`src/rtl/toothless_pkg.sv`:
```
// Shared types for the memory port arbiter: FSM state and transaction owner.
package toothless_pkg;

    typedef enum logic [1:0] {
        IDLE,
        WAIT_GNT,
        WAIT_RVALID
    } arb_state_e;

    typedef enum logic [1:0] {
        OWN_NONE,
        OWN_IF,
        OWN_LSU
    } arb_owner_e;

    localparam int STARVE_CNT_W = 4;

endpackage

```
`src/rtl/mem_arb_prio.sv`:
```
// LSU-first winner select with a starvation guard that hands the port to IF
// once it has watched STARVE_LIMIT consecutive LSU grants.
module mem_arb_prio
    import toothless_pkg::*;
#(
    parameter int STARVE_LIMIT = 4
) (
    input  logic clk,
    input  logic rst,
    input  logic if_req,
    input  logic lsu_req,
    input  logic if_gnt,
    input  logic lsu_gnt,
    output logic pick_if,
    output logic pick_lsu
);

    localparam logic [STARVE_CNT_W-1:0] LIMIT = STARVE_CNT_W'(STARVE_LIMIT);

    logic [STARVE_CNT_W-1:0] starve_cnt;
    logic                    if_starved;

    assign if_starved = if_req && (starve_cnt >= LIMIT);
    assign pick_lsu   = lsu_req && !if_starved;
    assign pick_if    = if_req && !pick_lsu;

    // Counts only LSU grants that IF actually had to watch; any idle IF cycle forgives.
    always_ff @(posedge clk) begin
        if (rst) begin
            starve_cnt <= '0;
        end else if (!if_req || if_gnt) begin
            starve_cnt <= '0;
        end else if (lsu_gnt && (starve_cnt < LIMIT)) begin
            starve_cnt <= starve_cnt + 1'b1;
        end
    end

endmodule

```
`src/rtl/mem_port_arbiter.sv`:
```
// Shares one single-port memory between instruction fetch and the LSU,
// one outstanding transaction at a time, responses routed to the owner only.
module mem_port_arbiter
    import toothless_pkg::*;
#(
    parameter int ADDR_WIDTH   = 32,
    parameter int DATA_WIDTH   = 32,
    parameter int STARVE_LIMIT = 4,
    localparam int BE_WIDTH    = DATA_WIDTH / 8
) (
    input  logic                  clk,
    input  logic                  rst,

    input  logic                  if_req_i,
    input  logic [ADDR_WIDTH-1:0] if_addr_i,
    output logic                  if_gnt_o,
    output logic                  if_rvalid_o,
    output logic [DATA_WIDTH-1:0] if_rdata_o,

    input  logic                  lsu_req_i,
    input  logic                  lsu_we_i,
    input  logic [BE_WIDTH-1:0]   lsu_be_i,
    input  logic [ADDR_WIDTH-1:0] lsu_addr_i,
    input  logic [DATA_WIDTH-1:0] lsu_wdata_i,
    output logic                  lsu_gnt_o,
    output logic                  lsu_rvalid_o,
    output logic [DATA_WIDTH-1:0] lsu_rdata_o,

    output logic                  mem_req_o,
    output logic                  mem_we_o,
    output logic [BE_WIDTH-1:0]   mem_be_o,
    output logic [ADDR_WIDTH-1:0] mem_addr_o,
    output logic [DATA_WIDTH-1:0] mem_wdata_o,
    input  logic                  mem_gnt_i,
    input  logic                  mem_rvalid_i,
    input  logic [DATA_WIDTH-1:0] mem_rdata_i,

    output logic                  busy_o,
    output logic                  protocol_err_o
);

    arb_state_e state, state_d;
    arb_owner_e owner, owner_d;
    arb_owner_e sel;
    logic       pick_if, pick_lsu;
    logic       if_gnt, lsu_gnt, rsp_valid;

    mem_arb_prio #(
        .STARVE_LIMIT (STARVE_LIMIT)
    ) u_prio (
        .clk      (clk),
        .rst      (rst),
        .if_req   (if_req_i),
        .lsu_req  (lsu_req_i),
        .if_gnt   (if_gnt),
        .lsu_gnt  (lsu_gnt),
        .pick_if  (pick_if),
        .pick_lsu (pick_lsu)
    );

    always_ff @(posedge clk) begin
        if (rst) begin
            state          <= IDLE;
            owner          <= OWN_NONE;
            protocol_err_o <= 1'b0;
        end else begin
            state <= state_d;
            owner <= owner_d;
            if (mem_rvalid_i && (state != WAIT_RVALID)) begin
                protocol_err_o <= 1'b1;
            end
        end
    end

    always_comb begin
        state_d = state;
        owner_d = owner;
        case (state)
            IDLE: begin
                if (pick_if || pick_lsu) begin
                    owner_d = pick_lsu ? OWN_LSU : OWN_IF;
                    state_d = mem_gnt_i ? WAIT_RVALID : WAIT_GNT;
                end
            end
            WAIT_GNT: begin
                if (mem_gnt_i) state_d = WAIT_RVALID;
            end
            WAIT_RVALID: begin
                if (mem_rvalid_i) begin
                    state_d = IDLE;
                    owner_d = OWN_NONE;
                end
            end
            default: begin
                state_d = IDLE;
                owner_d = OWN_NONE;
            end
        endcase
    end

    // IDLE arbitrates live; WAIT_GNT replays the locked owner's current attributes.
    always_comb begin
        sel = OWN_NONE;
        case (state)
            IDLE:     sel = pick_lsu ? OWN_LSU : (pick_if ? OWN_IF : OWN_NONE);
            WAIT_GNT: sel = owner;
            default:  sel = OWN_NONE;
        endcase

        mem_req_o   = 1'b0;
        mem_we_o    = 1'b0;
        mem_be_o    = '0;
        mem_addr_o  = '0;
        mem_wdata_o = '0;
        case (sel)
            OWN_LSU: begin
                mem_req_o   = 1'b1;
                mem_we_o    = lsu_we_i;
                mem_be_o    = lsu_be_i;
                mem_addr_o  = lsu_addr_i;
                mem_wdata_o = lsu_wdata_i;
            end
            OWN_IF: begin
                mem_req_o   = 1'b1;
                mem_be_o    = '1;
                mem_addr_o  = if_addr_i;
            end
            default: ;
        endcase

        if_gnt       = (sel == OWN_IF) && mem_gnt_i;
        lsu_gnt      = (sel == OWN_LSU) && mem_gnt_i;
        rsp_valid    = (state == WAIT_RVALID) && mem_rvalid_i;
        if_rvalid_o  = rsp_valid && (owner == OWN_IF);
        lsu_rvalid_o = rsp_valid && (owner == OWN_LSU);
        if_rdata_o   = if_rvalid_o ? mem_rdata_i : '0;
        lsu_rdata_o  = lsu_rvalid_o ? mem_rdata_i : '0;
        busy_o       = (state != IDLE);
    end

    assign if_gnt_o  = if_gnt;
    assign lsu_gnt_o = lsu_gnt;

endmodule

```
`config.mk`:
```
export PLATFORM = ihp-sg13g2
export DESIGN_NAME = mem_port_arbiter
export DESIGN_NICKNAME = d
export VERILOG_FILES = /design/src/rtl/toothless_pkg.sv /design/src/rtl/mem_arb_prio.sv /design/src/rtl/mem_port_arbiter.sv
export SDC_FILE = /design/constraint.sdc
export NUM_CORES = 1
export LEC_CHECK = 0
export BUFFER_PORTS_ARGS = -buffer_cell sg13g2_buf_4
export CAP_MARGIN = 25
export CORE_UTILIZATION = 36
export DETAILED_ROUTE_END_ITERATION = 16
export GPL_ROUTABILITY_DRIVEN = 0
export PLACE_DENSITY_LB_ADDON = 0.2
export SLEW_MARGIN = 25
export SYNTH_ARGS = -nofsm -noshare
export SYNTH_HDL_FRONTEND = slang
export SYNTH_SLANG_ARGS = --single-unit
```
`constraint.sdc`:
```
create_clock -name clk -period 3.4 [get_ports clk]
set_input_delay 0.51 -clock clk [delete_from_list [all_inputs] [get_ports clk]]
set_output_delay 0.51 -clock clk [all_outputs]
set_load 0.02 [all_outputs]
```
`ihp-sg13g2_excerpts/config.mk`:
```
# Some lines of ihp-sg13g2/config.mk
# A value set with ?= is a default, which the design's own settings replace.
export DONT_USE_CELLS += \
sg13g2_lgcp_1 \
sg13g2_sighold \
sg13g2_slgcp_1 \
sg13g2_dfrbp_2
export IO_PLACER_V ?= Metal2
export IO_PLACER_H ?= Metal3
export MIN_ROUTING_LAYER    ?= Metal2
export MAX_ROUTING_LAYER    ?= Metal5
```
`ihp-sg13g2_excerpts/tech.lef`:
```
# Some lines of ihp-sg13g2/lef/sg13g2_tech.lef
LAYER Metal2
  TYPE ROUTING ;
  DIRECTION VERTICAL ;
  PITCH 0.48 ;
  WIDTH 0.20 ;
END Metal2
LAYER Metal3
  TYPE ROUTING ;
  DIRECTION HORIZONTAL ;
  PITCH 0.42 ;
  WIDTH 0.20 ;
END Metal3
LAYER Metal4
  TYPE ROUTING ;
  DIRECTION VERTICAL ;
  PITCH 0.48 ;
  WIDTH 0.20 ;
END Metal4
LAYER Metal5
  TYPE ROUTING ;
  DIRECTION HORIZONTAL ;
  PITCH 0.42 ;
  WIDTH 0.20 ;
END Metal5
# Some lines of ihp-sg13g2/lef/sg13g2_stdcell.lef
SITE CoreSite
  CLASS CORE ;
  SIZE 0.48 BY 3.78 ;
END CoreSite
```
`ihp-sg13g2_excerpts/setRC.tcl`:
```
# Some lines of ihp-sg13g2/setRC.tcl
# Resistance in kohm and capacitance in pF, per um of wire. Final timing uses extracted values instead.
set_layer_rc -layer Metal2 -resistance 2.53519E-03 -capacitance 1.69121E-04
set_layer_rc -layer Metal3 -resistance 1.54329E-03 -capacitance 1.82832E-04
set_layer_rc -layer Metal4 -resistance 6.31424E-04 -capacitance 1.66454E-04
set_layer_rc -layer Metal5 -resistance 6.84051E-04 -capacitance 8.57431E-05
set_wire_rc -signal -resistance 2.07259E-03 -capacitance 1.73072E-04
set_wire_rc -clock -resistance 2.48603E-03 -capacitance 1.44812E-04
```
`ihp-sg13g2_excerpts/cells.lib`:
```
/* Excerpt of the cell library that the flow read, with its values unchanged. Cells: for some kinds
   of gate, the type with the most total area after synthesis of run 1. Some cells of the worst
   setup path after layout of run 1 are included. Delay tables are given for some arcs of that path,
   cut to the rows and columns near its slews and loads. Where several tables fit an arc's edges,
   the slowest sets its delay; tables that set no delay on this path are left out. Further tables
   are examples, with their first few index points only. Everything else is left out. */
/* ihp-sg13g2/lib/sg13g2_stdcell_typ_1p20V_25C.lib */
library (sg13g2_stdcell_typ_1p20V_25C) {
  delay_model : table_lookup;
  capacitive_load_unit (1,pf);
  leakage_power_unit : "1pW";
  time_unit : "1ns";
  voltage_unit : "1V";
  nom_temperature : 25;
  nom_voltage : 1.2;
  operating_conditions (sg13g2_stdcell_typ_1p20V_25C) {
    process : 1;
    temperature : 25;
    voltage : 1.2;
  }
  power_lut_template (POWER_7x7ds1) {
    variable_1 : input_transition_time;
    variable_2 : total_output_net_capacitance;
  }
  lu_table_template (TIMING_DELAY_7x7ds1) {
    variable_1 : input_net_transition;
    variable_2 : total_output_net_capacitance;
  }
  cell (sg13g2_a21o_1) {
    area : 12.7008;
    cell_leakage_power : 158.296;
    pin (X) {
      direction : "output";
      function : "((A1*A2)+B1)";
      max_capacitance : 0.3;
      internal_power () {
        related_pin : "B1";
        rise_power (POWER_7x7ds1) {
          index_1 ("0.0186, 0.0966");
          index_2 ("0.001, 0.0234, 0.039");
          values ( \
            "0.0061412, 0.0065501, 0.00655151", \
            "0.00579136, 0.00613839, 0.00627015" \
          );
        }
      }
    }
    pin (A1) {
      direction : "input";
      capacitance : 0.00271758;
    }
    pin (A2) {
      direction : "input";
      capacitance : 0.00280734;
    }
    pin (B1) {
      direction : "input";
      capacitance : 0.00263163;
    }
  }
  cell (sg13g2_a221oi_1) {
    area : 14.5152;
    pin (Y) {
      direction : "output";
      function : "!((A1*A2)+(B1*B2)+C1)";
      max_capacitance : 0.3;
      timing () {
        related_pin : "A2";
        timing_sense : negative_unate;
        timing_type : combinational;
        when : "(A1 * B1 * !B2 * !C1)";
        cell_rise (TIMING_DELAY_7x7ds1) {
          index_1 ("0.0966, 0.174");
          index_2 ("0.001, 0.0234, 0.039, 0.0648");
          values ( \
            "0.148888, 0.349803, 0.48724, 0.714417", \
            "0.16945, 0.373222, 0.510878, 0.738071" \
          );
        }
      }
    }
    pin (A1) {
      direction : "input";
      capacitance : 0.00296655;
    }
    pin (A2) {
      direction : "input";
      capacitance : 0.00300247;
    }
    pin (B1) {
      direction : "input";
      capacitance : 0.00292453;
    }
    pin (B2) {
      direction : "input";
      capacitance : 0.00302059;
    }
    pin (C1) {
      direction : "input";
      capacitance : 0.0028559;
    }
  }
  cell (sg13g2_and2_1) {
    area : 9.072;
    cell_leakage_power : 137.61;
    pin (X) {
      direction : "output";
      function : "(A*B)";
      max_capacitance : 0.3;
      timing () {
        related_pin : "B";
        timing_sense : positive_unate;
        timing_type : combinational;
        cell_rise (TIMING_DELAY_7x7ds1) {
          index_1 ("0.0966, 0.174");
          index_2 ("0.001, 0.0234");
          values ( \
            "0.101782, 0.171414", \
            "0.12286, 0.19369" \
          );
        }
      }
      internal_power () {
        related_pin : "B";
        rise_power (POWER_7x7ds1) {
          index_1 ("0.0186, 0.0966");
          index_2 ("0.001, 0.0234, 0.039");
          values ( \
            "0.00794628, 0.00835555, 0.00835794", \
            "0.00769558, 0.00806195, 0.00815991" \
          );
        }
      }
    }
    pin (A) {
      direction : "input";
      capacitance : 0.00254256;
    }
    pin (B) {
      direction : "input";
      capacitance : 0.00253612;
    }
  }
  cell (sg13g2_buf_4) {
    area : 14.5152;
    pin (X) {
      direction : "output";
      function : "A";
      max_capacitance : 1.2;
      timing () {
        related_pin : "A";
        timing_sense : positive_unate;
        timing_type : combinational;
        cell_rise (TIMING_DELAY_7x7ds1) {
          index_1 ("0.0186, 0.0966");
          index_2 ("0.001, 0.0936, 0.156");
          values ( \
            "0.0708627, 0.146472, 0.190494", \
            "0.112562, 0.189354, 0.233147" \
          );
        }
      }
    }
    pin (A) {
      direction : "input";
      capacitance : 0.00370215;
    }
  }
  cell (sg13g2_dfrbpq_1) {
    area : 48.9888;
    cell_leakage_power : 510.516;
    pin (Q) {
      direction : "output";
      function : "IQ";
      max_capacitance : 0.3;
    }
    pin (CLK) {
      direction : "input";
      capacitance : 0.00276968;
    }
    pin (D) {
      direction : "input";
      capacitance : 0.00141962;
    }
    pin (RESET_B) {
      direction : "input";
      capacitance : 0.00508666;
    }
    ff (IQ,IQN) {
      clear : "RESET_B'";
      clocked_on : "CLK";
      next_state : "D";
    }
  }
  cell (sg13g2_o21ai_1) {
    area : 9.072;
    pin (Y) {
      direction : "output";
      function : "!((A1+A2)*B1)";
      max_capacitance : 0.3;
      timing () {
        related_pin : "B1";
        timing_sense : negative_unate;
        timing_type : combinational;
        when : "(!A1 * A2)";
        cell_rise (TIMING_DELAY_7x7ds1) {
          index_1 ("0.0186, 0.0966");
          index_2 ("0.001, 0.0234");
          values ( \
            "0.0262113, 0.103863", \
            "0.049992, 0.147256" \
          );
        }
      }
    }
    pin (A1) {
      direction : "input";
      capacitance : 0.00337155;
    }
    pin (A2) {
      direction : "input";
      capacitance : 0.0033406;
    }
    pin (B1) {
      direction : "input";
      capacitance : 0.00320963;
    }
  }
}
```
Yosys cells after proc, flatten, opt, wreduce, memory -nomap -nowiden
Cells that the tools add are included.
- flip-flop bits (word level): 9
- output and inout bits: 140
- logic and storage cells: 57
- $add $sub $neg: 1
- magnitude comparators: 2
- equality and inequality tests: 10
- multiplexer cells: 18
- bitwise logic cells: 1
- reductions and logical operators: 21
- operators by type and width (cell ; number):
    $mux W32 ; 3
    $pmux W32 S2 ; 1
    $mux W2 ; 7
    $pmux W2 S3 ; 2
    $logic_and A1 B1 Y1 ; 10
    $ne A2 B2 Y1 const B ; 4
    $pmux W4 S2 ; 1
    $eq A2 B1 Y1 const B ; 3
    $eq A2 B2 Y1 const B ; 3
    $reduce_and A3 Y1 ; 2
    $add A4 B1 Y4 const B ; 1
    $ge A4 B3 Y1 const B ; 1
    $lt A4 B3 Y1 const B ; 1
    $pmux W2 S2 ; 1
    $reduce_or A2 Y1 ; 2
    $logic_not A1 Y1 ; 3
    $mux W1 ; 3
    $logic_not A2 Y1 ; 1
    $logic_or A1 B1 Y1 ; 2
    $reduce_bool A2 Y1 ; 1
    $not A1 Y1 ; 1

Depth between registers and ports, before layout
Gate-level depths: netlist of run 1.
- word-level depth: 13
- mapped depth: 8

Modules after synthesis
A second synthesis of run 1 with hierarchy kept.
- cell total of the unflattened synthesis: 333
- area total of the unflattened synthesis: 3434.5 µm²
- by module, submodules not included (module ; instances ; cells an instance ; area an instance (µm²)):
    mem_port_arbiter ; 1 ; 308 ; 3053.5
    mem_arb_prio ; 1 ; 25 ; 381.0

Worst setup path before layout of run 1
OpenSTA, ideal clock, no wires.
- path kind: input to output
- start: in if_req_i
- end: out mem_wdata_o[11]
- data arrival time: 1301 ps
- required time: 2890 ps
- path slack: 1589 ps
- stages: 7
- buffers on the path: 3
- path through: o21ai_1 nand3_1 a221oi_1 buf_8 buf_16 buf_16 and2_1
- word-level cells in the longest chain between the ends: 10
- RTL lines (element ; RTL line ; text):
    start, declared ; mem_port_arbiter.sv:14 ; input logic if_req_i,
    $logic_and A1 B1 Y1 ; mem_arb_prio.sv:23 ; assign if_starved = if_req && (starve_cnt >= LIMIT);
    $logic_not A1 Y1 ; mem_arb_prio.sv:24 ; assign pick_lsu = lsu_req && !if_starved;
    $logic_and A1 B1 Y1 ; mem_arb_prio.sv:24 ;
    $logic_not A1 Y1 ; mem_arb_prio.sv:25 ; assign pick_if = if_req && !pick_lsu;
    $logic_and A1 B1 Y1 ; mem_arb_prio.sv:25 ;
    $mux W1 ; mem_port_arbiter.sv:105 ; IDLE: sel = pick_lsu ? OWN_LSU : (pick_if ? OWN_IF : OWN_NONE);
    $mux W2 * ; mem_port_arbiter.sv:105 ;
    $pmux W2 S2 * ; mem_port_arbiter.sv:104 ; case (state)
    $eq A2 B2 Y1 * ; mem_port_arbiter.sv:115 ; case (sel)
    $mux W32 * ; mem_port_arbiter.sv:115 ;
    end, declared ; mem_port_arbiter.sv:33 ; output logic [DATA_WIDTH-1:0] mem_wdata_o,
Mark *: on every way between the ends. The rest lies on a longest branch, timed or not.

Worst setup path in the final report of run 1
- start: in if_req_i
- end: out mem_wdata_o[5]
Same word-level chain as after synthesis.

The excerpt's cells in the synthesized netlist of run 1
- cells by type (cell ; number ; area of all instances (µm²)):
    and2_1 ; 133 ; 1206.6
    a21o_1 ; 36 ; 457.2
    dfrbpq_1 ; 9 ; 440.9
    o21ai_1 ; 4 ; 36.3
    a221oi_1 ; 1 ; 14.5
    other types (26) ; 69 ; 885.4
    total ; 252 ; 3040.9

Slew, load and delay along the final worst setup path of run 1
Extracted parasitics: loads include the wires, and delays are computed at the effective capacitance, not at the whole load.
- path kind: input to output
- arrival at the input port: 0.5100 ns
- arc by arc (cell ; arc ; edges ; input wire delay (ns) ; input transition (ns) ; load capacitance (pF) ; arc delay (ns)):
    buf_4 ; A to X ; fall to fall ; 0.0000 ; 0.0001 ; 0.0264 ; 0.0710
    o21ai_1 ; B1 to Y ; fall to rise ; 0.0002 ; 0.0332 ; 0.0050 ; 0.0453
    nand3_1 ; C to Y ; rise to fall ; 0.0000 ; 0.0877 ; 0.0147 ; 0.1658
    a221oi_1 ; A2 to Y ; fall to rise ; 0.0001 ; 0.1444 ; 0.0347 ; 0.4631
    buf_1 ; A to X ; rise to rise ; 0.0008 ; 0.4821 ; 0.0288 ; 0.2405
    buf_1 ; A to X ; rise to rise ; 0.0002 ; 0.1263 ; 0.0236 ; 0.1579
    buf_1 ; A to X ; rise to rise ; 0.0002 ; 0.1027 ; 0.0334 ; 0.1786
    and2_1 ; B to X ; rise to rise ; 0.0006 ; 0.1420 ; 0.0059 ; 0.1294
    buf_4 ; A to X ; rise to rise ; 0.0001 ; 0.0389 ; 0.0247 ; 0.1010
- data arrival time: 2.0651 ns
- required time: 2.8900 ns
- path slack: 0.8249 ns

==> results.py, run 1 <==
metrics = {
    "status": {
        "status": "completed",
    },
    "yosys": {
        "syn_area_per_cell_um2": 12.07,
        "ys_top_cells_by_area": "and2_1 (40%), a21o_1 (15%), dfrbpq_1 (14%), buf_16 (9.0%), buf_8 (2.3%)",
        "synthXorXnorAreaFrac_pct": 0.4773,
        "synth_compound_area_share_pct": 18.91,
        "yosysSeqAreaShare_pct": 14.50,
        "syn_area_um2": 3041,
        "synth_cell_types": 31,
        "yosys.area_share.simple_pct": 50.42,
        "yosysTopAreaCellShare_pct": 39.68,
        "synth_top_cell_by_area": "and2_1",
        "synth_comb_area_leader": "simple AND/OR/NAND/NOR gates",
        "syn_inst": 252,
        "synthMuxAreaShare_pct": 0.5967,
        "synthFlopType": "dfrbpq_1",
        "yosysWarnings": 1,
        "synth-seq-cells": 9,
    },
    "global_route": {
        "overflow": 0,
        "grt_pass1_vias": 2730,
        "grt_pass1_wl_mm": 23.36,
        "track_usage_pct": 13.78,
        "grt_max_degree": 9,
        "grt_antenna_before_repair": 0,
    },
    "critical_path": {
        "critical_path_class": "in2out",
        "crit_family": "buffers and inverters",
        "cpMaxStageDelayCell": "a221oi_1",
        "worstPathRequired_ns": 2.89,
        "r2r_cells": 6,
        "cpMostUsedCell": "buf_1",
        "cp.arrival_ns": 2.07,
        "cp.depth": 9,
        "worstPathBufferInverterCount": 5,
        "start_kind": "primary input",
        "cp_max_fo": 8,
        "endpoint_kind": "output port",
        "max_stage_delay_ns": 0.46,
        "crit_chain": "buf_4 > o21ai_1 > nand3_1 > a221oi_1 > buf_1 > buf_1 > buf_1 > and2_1 > buf_4",
    },
    "drt": {
        "firstDrtPassIters": 4,
        "ant_nets": 0,
        "vias_per_cell": 4.889,
        "wirelength_mm": 16.88,
        "wl_per_cell_um": 30.63,
        "vias": 2694,
        "drtIter0Drc": 168,
        "drc_errors": 0,
    },
    "clocking": {
        "cts-resized-gates": 0,
        "postCtsSetupRepairBufs": 0,
        "clockBufferDepth": 2,
        "cts-htree-levels": 1,
        "clk-insertion-delay-late_ns": 0.17,
        "cts.sinks": 9,
        "clkTransAtPathRegs_ns": 0.04,
        "cts_buffers": 3,
        "cts_hold_buf": 0,
        "cts_tree": "built",
        "clockRootBuffer": "buf_4",
    },
    "sta": {
        "setup-tns-final_ns": 0,
        "fanout_violations": 0,
        "worstMarginPinSlew_ns": 0.4821,
        "finalMaxSlewViolations": 0,
        "period_share_pct": 75.74,
        "setup_violations": 0,
        "max-slew-margin-rel_pct": 80.77,
        "max_freq_ghz": 0.3883,
        "period_minus_slack_ns": 2.575,
        "hold_viol": 0,
        "finalClockSkew_ns": 0.004147,
        "rsz0062_at_grt": "false",
    },
    "power": {
        "peakVddDrop_mv": 2.832,
        "leakage_uw": 0.1568,
        "pwr_density_cell_nw_per_um2": 79.98,
    },
    "die": {
        "taps": 0,
        "die_x_um": 126.9,
        "io_pins": 279,
        "initial_core_util_pct": 38.35,
        "die_h_um": 126.9,
        "die_area_um2": 16100,
        "rows": 23,
        "coreArea_um2": 7929,
    },
    "finish": {
        "synthToLayoutAreaGrowth_pct": 129.1,
        "postLayoutCellArea_um2": 6965,
        "drive_above_1_share_pct": 52.09,
        "nets": 691,
        "antenna_cells": 0,
    },
    "placed_design": {
        "placed_area_um2": 6916,
        "dpl.hpwl_mm": 15.78,
        "port-buffer-count": 278,
    },
    "job": {
        "cap_violations": 0,
    },
    "worst_hold_path": {
        "hold-path-cell-count": 2,
        "worstHoldPathType": "reg2reg",
    },
}
[area by class of cell]
type                    count  area (um^2)
repair buffers            305         4231
multi-input cells         217         2141
fillers                   279        963.4
flip-flops and latches      9        440.9
tie cells                   9        65.32
clock buffers               3        43.55
inverters                   7        38.10
clock inverters             1        5.443
[synthesized netlist by cell type (2+ instances only)]
master / instances
nand4_1: 2
buf_8: 3
nor3_1: 5
buf_16: 6
dfrbpq_1: 9
a21o_1: 36
nor2_2: 2
nand2_1: 6
buf_1: 6
a21oi_1: 5
inv_1: 7
nor2_1: 3
nor2b_1: 3
and2_1: 133
nand3_1: 2
nand2b_1: 3
a22oi_1: 2
buf_2: 3
o21ai_1: 4
[path summary, 6_finish.rpt]
| check | endpoint | slack, ns | startpoint |
|---|---|---|---|
| hold reg to reg | protocol_err_o | 0.29 | protocol_err_o |
| setup reg to reg | u_prio.starve_cnt[2] | 2.28 | state[1] |
| setup / recovery | mem_wdata_o[5] | 0.82 | if_req_i |
| hold / removal | protocol_err_o | 0.29 | protocol_err_o |
[cells by family after synthesis]
family | count (synthesis)
multiplexers | 1
XOR/XNOR | 1
flip-flops | 9
buffers and inverters | 25
AO/OA/AOI/OAI | 48
AND/OR/NAND/NOR | 167
other | 1
[sequential cells by signal, summed over array words and instances, names as in the netlist]
| register | count |
|---|---|
| u_prio.starve_cnt | 4 |
| owner | 2 |
| state | 2 |
| protocol_err_o | 1 |
[routing by layer]
| layer | wire (um) | track usage, % | vias up |
|---|---|---|---|
| Metal1 | - | - | 1409 |
| Metal2 | 7998 | 32.68 | 1206 |
| Metal3 | 8429 | 23.34 | 79 |
| Metal4 | 446 | 0.1478 | 0 |
| Metal5 | 0 | 0 | - |
[where the power goes]
part / internal [uW] / total, uW / switching (uW)
Clock: 33.2 / 58.0 / 24.8
Combinational: 199 / 347 / 147
Sequential: 149 / 152 / 3.71
[placed cells by master (no fill, tap or decap), types with 2 or more instances in the layout]
| cell | count |
|---|---|
| nor2_1 | 3 |
| nor2_2 | 2 |
| nand2b_1 | 3 |
| buf_1 | 27 |
| buf_4 | 281 |
| nor2b_1 | 3 |
| inv_1 | 8 |
| nand2_1 | 6 |
| tiehi | 9 |
| nand4_1 | 2 |
| and2_1 | 133 |
| dfrbpq_1 | 9 |
| a21o_1 | 36 |
| a22oi_1 | 2 |
| nand3_1 | 2 |
| nor3_1 | 5 |
| a21oi_1 | 5 |
| o21ai_1 | 4 |
[tightest hold or removal path, stage by stage (launching register included)]
cell,delay (ns)
dfrbpq_1,0.18
a21oi_1,0.05
nor2_1,0.03
[stage by stage]
step	power (uW)	setup slack [ns]	std cells	hold slack (ns)	utilization [%]
final	557.1	0.8249	551	0.2874	87.85
after global routing	584.3	0.6555	551	0.3078	87.85
after CTS	558.9	0.8363	551	0.2919	87.85
after detailed placement	500.0	0.8538	547	0.2803	87.23
after global placement	490.7	1.016	547	0.2775	87.23
after floorplan	324.2	1.590	260	0.2656	-
Note: power is estimated with default switching activity, not from simulation.
==> run 2: changes to the inputs <==
- CORE_UTILIZATION: 36 -> 34
- clock period: 3.4 -> 2.4 ns (I/O delays scaled with it)
==> run 2 against run 1 <==
  * Total power up 40%
  * Largest cell class unchanged
  * Non-clock buffer count down 1
  * Die area increased by 4.2%
==> results.py, run 2 (synthesis results as in run 1) <==
metrics = {
    "status": {
        "status": "completed",
    },
    "critical_path": {
        "r2r-start": "state[1]",
        "endpoint_kind": "output port",
        "worstPathRequired_ns": 2.04,
        "critical_path_class": "reg2out",
        "start_kind": "flip-flop",
        "crit_start": "state[1]",
        "cp.arrival_ns": 1.69,
        "cp_max_fo": 8,
    },
    "clocking": {
        "cts_tree": "built",
        "postCtsSetupRepairBufs": 0,
        "clk-insertion-delay-late_ns": 0.16,
        "cts-htree-levels": 1,
        "cts-resized-gates": 0,
        "clockBufferDepth": 2,
        "clkTransAtPathRegs_ns": 0.04,
        "cts_buffers": 3,
        "clockRootBuffer": "buf_4",
        "cts.sinks": 9,
        "cts_hold_buf": 0,
    },
    "die": {
        "coreArea_um2": 8535,
        "die_x_um": 129.6,
        "taps": 0,
        "rows": 24,
        "initial_core_util_pct": 35.63,
        "die_area_um2": 16790,
        "io_pins": 279,
        "die_h_um": 129.6,
    },
    "sta": {
        "period_minus_slack_ns": 2.050,
        "fanout_violations": 0,
        "finalClockSkew_ns": 0.004757,
        "hold_viol": 0,
        "setup_violations": 0,
        "setup-tns-final_ns": 0,
        "timing.hold.ws_ns": 0.2906,
        "finalMaxSlewViolations": 0,
        "max-slew-margin-rel_pct": 82.92,
        "period_share_pct": 85.42,
        "worstMarginPinSlew_ns": 0.4283,
        "rsz0062_at_grt": "false",
        "max_freq_ghz": 0.4878,
    },
    "drt": {
        "drc_errors": 0,
        "firstDrtPassIters": 4,
        "vias_per_cell": 4.787,
        "drtIter0Drc": 193,
        "wl_per_cell_um": 28.61,
        "wirelength_mm": 15.73,
        "vias": 2633,
        "ant_nets": 0,
    },
    "placed_design": {
        "dpl.hpwl_mm": 14.74,
        "port-buffer-count": 278,
        "place_inst": 546,
    },
    "global_route": {
        "grt_antenna_before_repair": 0,
        "grt_busiest_layer": "Metal2",
        "metal3_usage_pct": 19.93,
        "track_usage_pct": 12.04,
        "use_metal4_pct": 0,
        "overflow": 0,
        "grt_pass1_wl_mm": 21.64,
        "grt_max_degree": 9,
        "metal2_usage_pct": 29.28,
        "grt_pass1_vias": 2677,
    },
    "finish": {
        "antenna_cells": 0,
        "finalCoreUtilization_pct": 81.74,
        "final_common_cell": "buf_4",
        "fin_cells": 550,
        "largest_reg_flops": 4,
        "synthToLayoutAreaGrowth_pct": 129.4,
        "multiInputGateArea_um2": 2141,
        "nets": 690,
        "fill_cells": 369,
        "reg_top3": "u_prio.starve_cnt (4), owner (2), state (2)",
        "regMostFlops": "u_prio.starve_cnt",
        "final_cell_mix": "buf_4 (281), and2_1 (133), a21o_1 (36), buf_1 (24)",
        "regArea_um2": 440.9,
        "drive_above_1_share_pct": 52.55,
    },
    "power": {
        "leakage_uw": 0.1875,
        "peakVddDrop_mv": 7.054,
        "pwr_density_cell_nw_per_um2": 112.1,
    },
    "worst_hold_path": {
        "worstHoldPathType": "reg2reg",
        "hp-start": "protocol_err_o",
    },
    "job": {
        "cap_violations": 0,
    },
}
[run 2: cell count changes in the layout (fill, tap and decap cells not counted)]
cell   before  now
buf_8       0    1
buf_2       0    1
buf_1      27   24
[run 2: final timing paths]
kind         slack, ns                   end  cells after the start
max               0.35         mem_addr_o[8]                     10
max reg2reg       1.31  u_prio.starve_cnt[0]                      6
min reg2reg       0.29        protocol_err_o                      2
min               0.29        protocol_err_o                      2
[run 2: power by group]
part           total, uW  switching, uW  internal [uW]
Clock               78.7           31.7           47.0
Sequential           216           5.30            211
Combinational        487            203            284
[run 2: metrics by stage]
stage	setup slack, ns	power, uW	area, um^2
6_report	0.3499	782.3	6976
4_1_cts	0.3250	786.3	6976
5_1_grt	0.1427	824.5	6976
3_5_place_dp	0.3706	706.4	6927
2_1_floorplan	0.8895	459.2	3099
3_3_place_gp	0.4274	695.3	6927
[run 2: final cells by class]
class / instances / area share, %
multi-input cells: 217 / 30.69
repair buffers: 304 / 60.81
clock buffers: 3 / 0.6242
inverters: 7 / 0.5462
tie cells: 9 / 0.9363
flip-flops and latches: 9 / 6.320
clock inverters: 1 / 0.07802
[run 2: layer usage]
| metal | share of wire [%] | routed length (um) |
|---|---|---|
| Metal2 | 51 | 7990 |
| Metal3 | 48 | 7522 |
| Metal4 | 1.4 | 221 |
| Metal5 | 0 | 0 |
[run 2: worst max-delay path, cell delays in order, from the launching register on]
cell and delay (ns):
dfrbpq_1 0.21, buf_1 0.13, nor2b_2 0.11, nand2_2 0.09, a221oi_1 0.23, buf_1 0.15
buf_2 0.12, buf_1 0.17, and2_1 0.14, a21o_1 0.08, buf_4 0.10
